<file path="src/rtl/fb_mem_ctrl.sv">
// Framebuffer memory controller: one single-port pixel RAM shared between
// display scan-out reads and FIFO-buffered paint writes. Reads own every
// read slot; queued writes drain on every other cycle.
module fb_mem_ctrl #(
    parameter int SHIFT = 2,
    parameter int FB_W  = 160,
    parameter int FB_H  = 120,
    parameter int AW    = 15,
    parameter int DW    = 3,
    parameter int DEPTH = 4
) (
    input  logic          CLK_IN,
    input  logic          RST_IN,
    input  logic [9:0]    xCoord_a,
    input  logic [9:0]    yCoord_a,
    input  logic          active,
    input  logic          wr_req,
    input  logic [7:0]    xCoord_w,
    input  logic [7:0]    yCoord_w,
    input  logic [DW-1:0] wr_data,
    output logic          wr_ready,
    output logic [AW-1:0] mem_addr,
    output logic          mem_wen,
    output logic [DW-1:0] mem_wdata,
    output logic          rd_strobe,
    output logic          wr_oob
);

    localparam int PW = $clog2(DEPTH);
    // Low scan-x bits that must be zero for a pixel to start a new framebuffer column
    localparam logic [9:0] XMASK = 10'((1 << SHIFT) - 1);

    // FIFO storage and pointers (pointers carry an extra wrap bit)
    logic [AW-1:0] fifo_addr_q [DEPTH];
    logic [DW-1:0] fifo_data_q [DEPTH];
    logic [PW:0]   wr_ptr_q, wr_ptr_d;
    logic [PW:0]   rd_ptr_q, rd_ptr_d;

    // Registered RAM-side outputs
    logic [AW-1:0] mem_addr_q, mem_addr_d;
    logic [DW-1:0] mem_wdata_q, mem_wdata_d;
    logic          mem_wen_q, mem_wen_d;
    logic          rd_strobe_q, rd_strobe_d;
    logic          wr_oob_q, wr_oob_d;

    logic          full, empty;
    logic          accept, oob, push, pop;
    logic          rd_slot;
    logic [AW-1:0] wr_addr, rd_addr;

    assign empty = (wr_ptr_q == rd_ptr_q);
    assign full  = (wr_ptr_q[PW] != rd_ptr_q[PW]) &&
                   (wr_ptr_q[PW-1:0] == rd_ptr_q[PW-1:0]);

    // Paint side: range check, then address at full precision truncated to AW
    assign oob     = (int'(xCoord_w) >= FB_W) || (int'(yCoord_w) >= FB_H);
    assign accept  = wr_req && !full;
    assign push    = accept && !oob;
    assign wr_addr = AW'(FB_W * int'(yCoord_w) + int'(xCoord_w));

    // Display side: downscaled coordinate mapping and slot detection
    assign rd_slot = active && ((xCoord_a & XMASK) == 10'd0);
    assign rd_addr = AW'(FB_W * int'(yCoord_a >> SHIFT) + int'(xCoord_a >> SHIFT));

    // Slot arbitration: read slot wins, otherwise drain one FIFO entry, otherwise idle
    always_comb begin
        mem_addr_d  = mem_addr_q;
        mem_wdata_d = mem_wdata_q;
        mem_wen_d   = 1'b0;
        rd_strobe_d = 1'b0;
        pop         = 1'b0;
        if (rd_slot) begin
            mem_addr_d  = rd_addr;
            rd_strobe_d = 1'b1;
        end else if (!empty) begin
            pop         = 1'b1;
            mem_addr_d  = fifo_addr_q[rd_ptr_q[PW-1:0]];
            mem_wdata_d = fifo_data_q[rd_ptr_q[PW-1:0]];
            mem_wen_d   = 1'b1;
        end
    end

    // Pointer advance and sticky out-of-range flag
    always_comb begin
        wr_ptr_d = wr_ptr_q + (PW+1)'(push);
        rd_ptr_d = rd_ptr_q + (PW+1)'(pop);
        wr_oob_d = wr_oob_q | (accept & oob);
    end

    // FIFO entry storage; contents are don't-care until pushed, so no reset
    always_ff @(posedge CLK_IN) begin
        if (push) begin
            fifo_addr_q[wr_ptr_q[PW-1:0]] <= wr_addr;
            fifo_data_q[wr_ptr_q[PW-1:0]] <= wr_data;
        end
    end

    // Control and output registers, cleared asynchronously
    always_ff @(posedge CLK_IN or posedge RST_IN) begin
        if (RST_IN) begin
            wr_ptr_q    <= '0;
            rd_ptr_q    <= '0;
            mem_addr_q  <= '0;
            mem_wdata_q <= '0;
            mem_wen_q   <= 1'b0;
            rd_strobe_q <= 1'b0;
            wr_oob_q    <= 1'b0;
        end else begin
            wr_ptr_q    <= wr_ptr_d;
            rd_ptr_q    <= rd_ptr_d;
            mem_addr_q  <= mem_addr_d;
            mem_wdata_q <= mem_wdata_d;
            mem_wen_q   <= mem_wen_d;
            rd_strobe_q <= rd_strobe_d;
            wr_oob_q    <= wr_oob_d;
        end
    end

    assign wr_ready  = !full;
    assign mem_addr  = mem_addr_q;
    assign mem_wen   = mem_wen_q;
    assign mem_wdata = mem_wdata_q;
    assign rd_strobe = rd_strobe_q;
    assign wr_oob    = wr_oob_q;

endmodule

</file>
<file path="config.mk">
export PLATFORM = ihp-sg13g2
export DESIGN_NAME = fb_mem_ctrl
export DESIGN_NICKNAME = d
export VERILOG_FILES = /design/src/rtl/fb_mem_ctrl.sv
export SDC_FILE = /design/constraint.sdc
export NUM_CORES = 1
export LEC_CHECK = 0
export ABC_AREA = 1
export BUFFER_PORTS_ARGS = -buffer_cell sg13g2_buf_2
export CORE_AREA = 18 18 173 176
export CTS_CLUSTER_DIAMETER = 60
export DETAILED_ROUTE_END_ITERATION = 6
export DIE_AREA = 0 0 191 194
export PLACE_DENSITY = 0.58
export RECOVER_POWER = 100
export REMOVE_ABC_BUFFERS = 1
export SYNTH_ARGS = -nofsm -noshare
export SYNTH_HDL_FRONTEND = slang
export SYNTH_SLANG_ARGS = --single-unit
</file>
<file path="constraint.sdc">
create_clock -name CLK_IN -period 2.4 [get_ports CLK_IN]
set_input_delay 0.24 -clock CLK_IN [delete_from_list [all_inputs] [get_ports CLK_IN]]
set_output_delay 0.24 -clock CLK_IN [all_outputs]
set_load 0.05 [all_outputs]
</file>
* Word-level counts from Yosys, hierarchy flattened
Memory sizes are Yosys's and may differ from the RTL's. A register that Yosys moved wholly into a read port is not among the register bits. Index checks and enable logic that the tools add are counted.
Storage, ports and cells: memories kept 2, bits of input ports 43, output and inout bits 22, logic and storage cells 40, bits in registers 24, RAM bits 72
Cells by class: muxes and demuxes 7, add/sub/neg operators 4, bitwise gates (word level) 4, equal/unequal tests 4, reductions and logical operators 9, magnitude comparators 2, $mul 2
Memories:
- fifo_addr_q | depth 4, bits a word 15, read ports 1, clocked after Yosys merged registers in 0, wr ports 1, RTL line 34 | logic [AW-1:0] fifo_addr_q [DEPTH];
- fifo_data_q | depth 4, bits a word 3, read ports 1, clocked after Yosys merged registers in 1, wr ports 1, RTL line 35 | logic [DW-1:0] fifo_data_q [DEPTH];
Operators with widths (count):
- $add 15x8->15 | 2
- $mux 15 | 2
- $mul 3x8->10 const A | 2
- $logic_not 10->1 | 1
- $ge 8x7->1 const B | 1
- $ge 8x8->1 const B | 1
- $add 3x1->3 | 2
- $mux 1 | 5
- $logic_and 1x1->1 | 4
- $eq 3x3->1 | 1
- $eq 2x2->1 | 1
- $logic_not 1->1 | 2
- $ne 2x1->1 const B | 1
- $not 1->1 | 2
- $reduce_and 2->1 | 1
- $and 1x1->1 | 1
- $logic_or 1x1->1 | 1
- $ne 1x1->1 | 1
- $or 1x1->1 | 1

* Depth between registers and ports, before layout
Gate-level depths: netlist of run 1.
depth after elaboration 7, gate-level depth with buffers 16, gate-level depth less buffers 16

* Worst setup path after synthesis of run 1
No wires, ideal clock.
path type register to register, start register rd_ptr_q[1], end memory fifo_addr_q[3][9], required time 2.278 ns, buffers on the path 3, path slack 0.784 ns, cell stages (with the launch flop) 10, setup time 0.122 ns, period minus slack after synthesis 1.616 ns, data arrival time 1.494 ns, path through dfrbpq_1 -> buf_2 -> xnor2_1 -> nand3_1 -> nand3_1 -> nor2b_1 -> nand2_1 -> buf_2 -> buf_2 -> mux2_1
On the way: cells in the longest elaborated chain, start to end 7
Ends and longest elaborated chain:
- start: declaration | RTL line 37 | logic [PW:0] rd_ptr_q, rd_ptr_d;
- start signal: assignment | RTL line 110 | rd_ptr_q <= rd_ptr_d;
- $eq 2x2->1 | RTL line 53 | (wr_ptr_q[PW-1:0] == rd_ptr_q[PW-1:0]);
- $logic_and 1x1->1 | RTL line 52 | assign full = (wr_ptr_q[PW] != rd_ptr_q[PW]) &&
- $logic_not 1->1
- via wr_ready | RTL line 21 | output logic wr_ready,
- $logic_and 1x1->1 | RTL line 57 | assign accept = wr_req && !full;
- $logic_and 1x1->1 | RTL line 58 | assign push = accept && !oob;
- $mux 1 | RTL line 92 | if (push) begin
- $mux 1 (implied by the code) | RTL line 93 | fifo_addr_q[wr_ptr_q[PW-1:0]] <= wr_addr;
- end: declaration | RTL line 34
The timed path passes the listed nets, and every way through them passes these cells.

* Final worst setup path of run 1
start register rd_ptr_q[1], end memory fifo_addr_q[1][10]
On the way: cells in the longest elaborated chain, start to end 7
Ends and longest elaborated chain (RTL line):
- $eq 2x2->1 | 53
- $logic_and 1x1->1 | 52
- $logic_not 1->1 | 57
- $logic_and 1x1->1 | 57
- $logic_and 1x1->1 | 58
- $mux 1 | 92
- $mux 1 (implied by the code) | 93
Every way passes these cells.

==> results.tsv, run 1 <==
stage	metric	value	unit
run_status	status	finished, violations left	
run_status	failing checks	fanout limit	
pwr	maximum vdd drop	26.3	mV
yosys	post-synthesis sequential area ratio	50.0	%
timing	Worst Tran Pin Value	426	ps
floorplan	IO Count	65	
critical_path	CP delay by family, top	simple AND/OR/NAND/NOR gates	
clocking	# clock sinks	99	
critical_path	Crit-path slowest cell	dfrbpq_1	
global_route	gr ovfl total	0	
detailed_routing	WL per Instance	21.7	um
yosys	top cells by area, synth	dfrbpq_1, nand2_1, o21ai_1	
clocking	post-cts hold buffer count	0	
timing	RSZ-0062 raised after global routing	false	
detailed_routing	vias post-DR	4380	
finish	Fillers	1450	
global_route	vias in the first global route	4584	
detailed_routing	DR vias/cell	5.39	
pwr	PwrDens	614	mW/mm2
detailed_routing	Detail Route Antenna Nets	0	
timing	Slew Viols, Final	0	
global_route	initial antenna violation count	0	
finish	post-route cell area	0.0116	mm2
clocking	clock tree buffer depth	2	
detailed_routing	DR iter-0 viols	186	
global_route	GRT Resource Usage Total	6.60	%
clocking	CTS tree	done	
critical_path	Worst Path Required	2560	ps
clocking	CTS root buffer	buf_8	
yosys	post-synthesis cell count	639	
finish	number of inserted diodes	0	
timing	relative slew slack	83.0	%
timing	endpoints failing setup	0	
critical_path	crit path cell chain	xnor2_1, nand3_1, nand3_1, nor2b_1, nand2_1, inv_1, buf_1, nor2_1, a21oi_1	
pwr	Pwr Total	7.13	mW
yosys	Yosys warnings	1	
floorplan	die area	0.0371	mm2
timing	final worst clock skew	7.38	ps
clocking	clock latency on the worst-skew pair	300	ps
detailed_routing	Routed WL	17600	um
clocking	total CTS buffers	17	
critical_path	crit end category	flip-flop	
timing	max-fanout violation count	1	
timing	final hold viol count	0	
floorplan	core footprint	0.0240	mm2
timing	Tcrit/Tclk final	68.8	%
critical_path	CP max FO	8	
place	dpl cell area	0.0108	mm2
critical_path	CP most frequent cell	nand3_1	
place	detailed placement HPWL	13900	um
global_route	largest net degree at the start of global routing	17	
finish	share of cells above drive strength 1	8.87	%
floorplan	Starting Density	40.5	%
critical_path	Worst setup SP type	flip-flop	
place	Port Buffers	62	
yosys	Distinct cells, synth	26	
yosys	mapped cell area	0.00971	mm2
floorplan	Die H	194	um
timing	highest clock rate	606	MHz
finish	nets	844	
clocking	cts repair resizes	0	
timing	Setup TNS	0	ps
critical_path	crit-path max cell delay	290	ps
clocking	Worst-path clk slew	30	ps
hold_path	worst hold path class	in2reg	
yosys	Synth Flop Type	dfrbpq_1	
critical_path	CP Class	reg2reg	
clocking	Post-CTS Setup Bufs	0	
timing	Final min period	1650	ps
floorplan	DIE WIDTH	191	um
timing	WHS	124	ps
yosys	Avg Cell Area, Syn	15.2	um2
detailed_routing	Post-route DRC	0	
detailed_routing	DRT Pass-1 Iters	4	
clocking	# H-tree levels	4	
critical_path	Worst Path Buf+Inv	2	
global_route	first-pass GRT wire length	28100	um
finish	Area growth syn-to-layout	19.6	%
finish	Util after Layout	48.5	%
job	Max-Cap Viols	0	
critical_path	Worst EP arrival	1810	ps
floorplan	Well Taps	0	
yosys	Synth top area share	50.0	%
floorplan	Std-Cell Rows	41	
yosys	#FFs+latches synth	99	
pwr	LEAKAGE	826	nW
yosys	area leader, netlist	dfrbpq_1	
place	GPL Wtd Cong	0.453	
cell type report:
cell class	instances	area, um2	area share (%)
clock inverters	13	70.8	0.609
multi-input cells	445	4260	36.7
flip-flops and latches	99	4850	41.8
repair buffers	103	820	7.06
inverters	63	343	2.95
clock buffers	17	749	6.45
tie cells	72	523	4.50
cell usage in the layout, fill, tap and decap left out:
cell type,n
a21oi_1,69
a21oi_2,1
a221oi_1,1
a22oi_1,12
and2_1,1
buf_1,63
buf_16,16
buf_2,40
buf_8,1
dfrbpq_1,99
inv_1,76
mux2_1,17
nand2_1,107
nand2_2,9
nand2b_1,11
nand3_1,17
nand4_1,1
nor2_1,49
nor2_2,3
nor2b_1,5
nor2b_2,2
nor3_1,2
o21ai_1,83
or2_1,2
tiehi,72
xnor2_1,34
xor2_1,19
state kept, by name, summed over array words and instances, names as in the netlist:
signal and cells:
fifo_addr_q 60, mem_addr 15, fifo_data_q 12, mem_wdata 3
rd_ptr_q 3, wr_ptr_q 3, mem_wen 1, rd_strobe 1
wr_oob 1
worst min-delay path, stage by stage:
cell and delay [ps]:
buf_2 60, nand2_1 40, o21ai_1 50
logic make-up after synthesis:
group           after synthesis  synth area share [%]
simple gates                209                  17.0
compound gates              166                  15.8
flops                        99                  50.0
buf+inv                      94                  6.06
xor+xnor                     53                  7.92
mux                          17                  3.18
other cells                   1                0.0748
Yosys cell counts (all sizes together) (2+ instances only):
cell	instances
nor2b	7
buf	31
nor3	2
or2	2
a22oi	12
o21ai	83
nand2b	11
nand2	116
a21oi	70
nand3	17
nor2	52
inv	63
xor2	19
xnor2	34
mux2	17
dfrbpq	99
report_power, final:
part	total, mW	switching [mW]	internal [mW]
Clock	1.52	0.501	1.01
Sequential	3.59	0.254	3.34
Combinational	2.02	1.29	0.735
Total	7.13	2.04	5.09
routing by layer:
metal	track usage (%)	wire (um)
Metal2	16.8	9570
Metal3	10.3	7780
Metal5	0	0
Metal4	0	294
path summary, 6_finish.rpt:
path | startpoint | end | slack [ps] | cells past startpoint
max | rd_ptr_q[1]$_DFF_PP0_ | fifo_addr_q[1][10]$_DFFE_PP_ | 750 | 9
min | wr_req | wr_oob$_DFF_PP0_ | 120 | 3
max reg2reg | rd_ptr_q[1]$_DFF_PP0_ | fifo_addr_q[1][10]$_DFFE_PP_ | 750 | 9
min reg2reg | rd_ptr_q[2]$_DFF_PP0_ | rd_ptr_q[2]$_DFF_PP0_ | 290 | 1
max in group asynchronous | RST_IN | rd_ptr_q[0]$_DFF_PP0_ | 1520 | 4
min in group asynchronous | RST_IN | mem_addr[1]$_DFFE_PP0P_ | 340 | 2
metrics by stage:
| step | setup WS [ps] | instances |
|---|---|---|
| after floorplan | 183 | 679 |
| after global placement | 609 | 782 |
| after detailed placement | 567 | 782 |
| after CTS | 750 | 812 |
| after global routing | 515 | 812 |
| final | 749 | 812 |
Power figures use the tool's default switching activity.
==> inputs of run 2 (changes only) <==
Settings changed: PLACE_DENSITY 0.58 to 0.6.
Clock period 2.4 ns to 1.5 ns, I/O delays scaled along.
==> results.tsv, run 2 (synthesis gave the netlist of run 1 again) <==
stage	metric	value	unit	change
place	detailed placement HPWL	14300	um	+3.0%
hold_path	worst hold path class	in2reg		
global_route	vias in the first global route	4713		+2.8%
timing	max-fanout violation count	1		unchanged
pwr	PwrDens	971	mW/mm2	+58%
floorplan	core footprint	0.0240	mm2	unchanged
finish	most common library cell in the layout ignoring fill and taps	nand2_1		
pwr	maximum vdd drop	13.7	mV	-48%
finish	Fillers	1446		-0.28%
critical_path	Worst EP arrival	1540	ps	-270 ps
timing	Final min period	1370	ps	-279 ps
detailed_routing	DR vias/cell	5.35		-0.75%
finish	nets	872		+3.3%
floorplan	Std-Cell Rows	41		unchanged
clocking	CTS root buffer	buf_8		
finish	number of inserted diodes	0		unchanged
global_route	initial antenna violation count	0		unchanged
timing	WHS	50.9	ps	-72.8 ps
floorplan	Starting Density	40.5	%	unchanged
clocking	post-cts hold buffer count	0		unchanged
finish	max reg flops	60		unchanged
detailed_routing	Detail Route Antenna Nets	0		unchanged
detailed_routing	DRT Pass-1 Iters	4		unchanged
detailed_routing	vias post-DR	4497		+2.7%
detailed_routing	Post-route DRC	0		unchanged
run_status	failing checks	fanout limit		
floorplan	Well Taps	0		unchanged
critical_path	Worst setup SP type	flip-flop		
pwr	LEAKAGE	815	nW	-1.3%
critical_path	CP Class	reg2reg		
clocking	clock latency on the worst-skew pair	300	ps	about the same
timing	Worst Tran Pin Value	282	ps	-144 ps
clocking	CTS tree	done		
floorplan	Die H	194	um	unchanged
detailed_routing	DR iter-0 viols	152		-18%
finish	Area growth syn-to-layout	22.1	%	
clocking	total CTS buffers	17		unchanged
critical_path	CP max FO	8		unchanged
timing	Tcrit/Tclk final	91.5	%	+23 points
timing	final hold viol count	0		unchanged
place	GPL Wtd Cong	0.457		+0.93%
clocking	# H-tree levels	4		unchanged
finish	share of cells above drive strength 1	10.1	%	+1.3 points
timing	endpoints failing setup	0		unchanged
timing	relative slew slack	88.8	%	+5.8 points
clocking	clock tree buffer depth	2		unchanged
clocking	Post-CTS Setup Bufs	0		unchanged
detailed_routing	Routed WL	18000	um	+1.8%
clocking	# clock sinks	99		unchanged
job	Max-Cap Viols	0		unchanged
critical_path	crit end category	flip-flop		
place	Port Buffers	62		unchanged
global_route	largest net degree at the start of global routing	17		unchanged
clocking	Worst-path clk slew	30	ps	about the same
timing	Setup WS post-layout	128	ps	-621 ps
detailed_routing	WL per Instance	21.4	um	-1.6%
timing	highest clock rate	729	MHz	+20%
floorplan	DIE WIDTH	191	um	unchanged
run_status	status	finished, violations left		
floorplan	die area	0.0371	mm2	unchanged
global_route	gr ovfl total	0		unchanged
finish	most frequent cells in the layout	nand2_1, dfrbpq_1, o21ai_1		
global_route	GRT Resource Usage Total	6.84	%	+0.25 points
clocking	cts repair resizes	0		unchanged
floorplan	IO Count	65		unchanged
timing	final worst clock skew	10.3	ps	+2.96 ps
place	pre-CTS setup slack	-34.1	ps	-601 ps
global_route	first-pass GRT wire length	29100	um	+3.5%
critical_path	Worst Path Required	1670	ps	-890 ps
timing	Slew Viols, Final	0		unchanged
## run 2: changes by cell type in the layout (fill, tap and decap cells not counted), sizes merged
| cell | before | now |
|---|---|---|
| buf | 120 | 148 |
## run 2: per-stage QoR
| stage | power [mW] | std cells | utilization (%) | setup TNS [ps] | area [um2] |
|---|---|---|---|---|---|
| 3_3_place_gp | 9.12 | 810 | 46.4 | 0 | 11100 |
| 6_report | 11.5 | 840 | 49.5 | 0 | 11900 |
| 3_5_place_dp | 9.23 | 810 | 46.4 | -73.3 | 11100 |
| 5_1_grt | 12.2 | 840 | 49.5 | -10.0 | 11900 |
| 4_1_cts | 11.7 | 840 | 49.8 | 0 | 11900 |
| 2_1_floorplan | 8.05 | 679 | - | -44000 | 9980 |
## run 2: layer usage
metal	up-vias	wire length (um)	track usage, %
Metal1	2473	-	-
Metal2	1967	9670	16.9
Metal3	57	8080	11.1
Metal4	0	207	0
Metal5	-	0	0
## run 2: layout make-up
class                   instances  area, um2  area share, %
inverters                      63        343           2.89
flip-flops and latches         99       4850           40.9
clock buffers                  17        749           6.32
tie cells                      72        523           4.41
clock inverters                13       70.8          0.597
multi-input cells             445       4260           35.9
repair buffers                131       1060           8.95
## run 2: final timing paths
path                                       start                           to  slack, ps  cells after the start
setup reg to reg           rd_ptr_q[1]$_DFF_PP0_  fifo_addr_q[1][1]$_DFFE_PP_        130                      9
max in group asynchronous                 RST_IN        wr_ptr_q[1]$_DFF_PP0_        910                      3
hold / removal                            active          rd_strobe$_DFF_PP0_         50                      2
setup / recovery           rd_ptr_q[1]$_DFF_PP0_  fifo_addr_q[1][1]$_DFFE_PP_        130                      9
hold reg to reg            rd_ptr_q[2]$_DFF_PP0_        rd_ptr_q[2]$_DFF_PP0_        280                      1
min in group asynchronous                 RST_IN      mem_addr[0]$_DFFE_PP0P_        250                      2
## run 2: report_power, final
part | switching (mW) | internal [mW] | total (mW)
Combinational | 2.11 | 1.24 | 3.35
Sequential | 0.405 | 5.34 | 5.75
Clock | 0.802 | 1.62 | 2.43
Total | 3.31 | 8.21 | 11.5
## run 2: worst max-delay path: stages (launching register included)
cell and delay, ps:
dfrbpq_1 220, xnor2_1 130, nand3_1 70, nand3_1 150, nor2b_1 110, buf_1 120, nand2_2 90, buf_4 120
buf_1 130, o21ai_1 100
==> inputs of run 3 (changes only) <==
Settings changed: CORE_AREA 18 18 173 176 to 18 18 175 178, DIE_AREA 0 0 191 194 to 0 0 193 196, PLACE_DENSITY 0.6 to 0.57.
==> results.tsv, run 3 (synthesis gave the netlist of run 1 again) <==
stage	metric	value	unit	change
timing	final hold viol count	0		unchanged
timing	Tcrit/Tclk final	88.2	%	-3.3 points
clocking	Post-CTS Setup Bufs	0		unchanged
place	detailed placement HPWL	14700	um	+2.9%
clocking	CTS tree	done		
finish	most common library cell in the layout ignoring fill and taps	nand2_1		
floorplan	Die H	196	um	+1.0%
pwr	combinational power share	29.3	%	+0.2 points
timing	highest clock rate	756	MHz	+3.7%
timing	Slew Viols, Final	0		unchanged
clocking	CTS root buffer	buf_8		
critical_path	Worst EP arrival	1510	ps	-30 ps
floorplan	die area	0.0378	mm2	+2.1%
clocking	total CTS buffers	17		unchanged
global_route	gr ovfl total	0		unchanged
run_status	status	finished, violations left		
timing	Setup WS post-layout	177	ps	+49.3 ps
place	GPL Wtd Cong	0.460		+0.55%
floorplan	core footprint	0.0248	mm2	+3.7%
global_route	vias in the first global route	4688		-0.53%
finish	Area growth syn-to-layout	22.8	%	
timing	RSZ-0062 raised after global routing	false		
pwr	switching power total	3.32	mW	about the same
critical_path	crit end category	flip-flop		
critical_path	CP max FO	6		-2
timing	Worst Tran Pin Value	269	ps	-13.0 ps
clocking	Worst-path clk slew	30	ps	about the same
pwr	LEAKAGE	863	nW	+5.9%
detailed_routing	DR iter-0 viols	162		+6.6%
floorplan	DIE WIDTH	193	um	+1.0%
timing	endpoints failing setup	0		unchanged
finish	Fillers	1525		+5.5%
detailed_routing	Routed WL	18400	um	+2.2%
clocking	clock tree buffer depth	2		unchanged
critical_path	CP Class	reg2reg		
pwr	Sw Ratio	28.7	%	-0.034 points
finish	register area	0.00485	mm2	about the same
hold_path	worst hold path class	in2reg		
floorplan	Well Taps	0		unchanged
detailed_routing	WL per Instance	21.6	um	+1.2%
pwr	Power Internal	8.23	mW	+0.25%
timing	Final min period	1320	ps	-49.3 ps
floorplan	Std-Cell Rows	42		+2.4%
place	pre-CTS setup slack	13.3	ps	+47.4 ps
timing	final worst clock skew	12.2	ps	+1.86 ps
pwr	PwrDens	968	mW/mm2	-0.33%
clocking	cts repair resizes	0		unchanged
finish	most frequent cells in the layout	nand2_1, dfrbpq_1, buf_1		
detailed_routing	Detail Route Antenna Nets	0		unchanged
finish	nets	880		+0.92%
critical_path	Worst Path Required	1690	ps	+20 ps
clocking	post-cts hold buffer count	0		unchanged
pwr	Reg power frac	49.7	%	-0.2 points
global_route	initial antenna violation count	0		unchanged
run_status	failing checks	fanout limit		
pwr	maximum vdd drop	9.51	mV	-30%
global_route	largest net degree at the start of global routing	17		unchanged
timing	max-fanout violation count	1		unchanged
timing	Setup TNS	0	ps	unchanged
detailed_routing	vias post-DR	4505		+0.18%
floorplan	IO Count	65		unchanged
pwr	Clk pwr share	21.0	%	about the same
detailed_routing	DRT Pass-1 Iters	4		unchanged
finish	number of inserted diodes	0		unchanged
clocking	clock latency on the worst-skew pair	300	ps	about the same
detailed_routing	Post-route DRC	0		unchanged
critical_path	Worst setup SP type	flip-flop		
clocking	# H-tree levels	4		unchanged
job	Max-Cap Viols	0		unchanged
place	dpl cell area	0.0112	mm2	+0.67%
timing	relative slew slack	89.3	%	+0.52 points
clocking	# clock sinks	99		unchanged
finish	multi-input logic area	0.00426	mm2	about the same
finish	post-route cell area	0.0119	mm2	+0.54%
place	Port Buffers	62		unchanged
floorplan	Starting Density	39.1	%	-1.5 points
global_route	first-pass GRT wire length	28900	um	-0.69%
detailed_routing	DR vias/cell	5.31		-0.77%
finish	share of cells above drive strength 1	9.67	%	-0.45 points
finish	max reg flops	60		unchanged
global_route	GRT Resource Usage Total	6.65	%	-0.19 points
run 3: worst paths after layout:
kind / start / cells after the start / slack [ps] / end
max: rd_ptr_q[0]$_DFF_PP0_ / 8 / 180 / fifo_addr_q[3][7]$_DFFE_PP_
min: wr_req / 3 / 40 / wr_oob$_DFF_PP0_
max reg2reg: rd_ptr_q[0]$_DFF_PP0_ / 8 / 180 / fifo_addr_q[3][7]$_DFFE_PP_
min reg2reg: fifo_addr_q[0][2]$_DFFE_PP_ / 2 / 290 / fifo_addr_q[0][2]$_DFFE_PP_
max in group asynchronous: RST_IN / 3 / 1000 / mem_addr[10]$_DFFE_PP0P_
min in group asynchronous: RST_IN / 2 / 180 / mem_addr[7]$_DFFE_PP0P_
run 3: cell type report:
type | instances | area share (%)
repair buffers | 139 | 9.42
multi-input cells | 445 | 35.8
tie cells | 72 | 4.38
clock buffers | 17 | 6.29
flip-flops and latches | 99 | 40.7
clock inverters | 13 | 0.594
inverters | 63 | 2.88
run 3: per-stage QoR:
stage | hold slack (ps) | instances | total power, mW | util, %
after global routing | 9.78 | 848 | 12.2 | 48.0
final | 44.7 | 848 | 11.5 | 48.0
after global placement | 278 | 818 | 9.17 | 45.1
after detailed placement | 283 | 818 | 9.27 | 45.1
after CTS | 23.1 | 848 | 11.7 | 48.4
after floorplan | 259 | 679 | 8.05 | -
run 3: metal layers:
metal,track usage (%),wire [um],vias up
Metal1,-,-,2491
Metal3,10.7,8040,57
Metal2,16.5,10100,1957
Metal4,0,210,0
Metal5,0,0,-
run 3: power groups by stage:
stage / registers (mW) / logic (mW) / clock network, mW
after floorplan: 6.14 / 1.90 / 0
after global placement: 5.74 / 3.42 / 0
after detailed placement: 5.77 / 3.49 / 0
after CTS: 5.75 / 3.52 / 2.48
after global routing: 5.82 / 3.83 / 2.57
final: 5.74 / 3.38 / 2.43
run 3: worst max-delay path: stages (launching register included):
cell	delay (ps)
dfrbpq_1	240
xnor2_1	130
nand3_1	120
nand3_1	100
nor2b_1	60
nand2_1	50
buf_1	110
buf_1	210
mux2_1	210
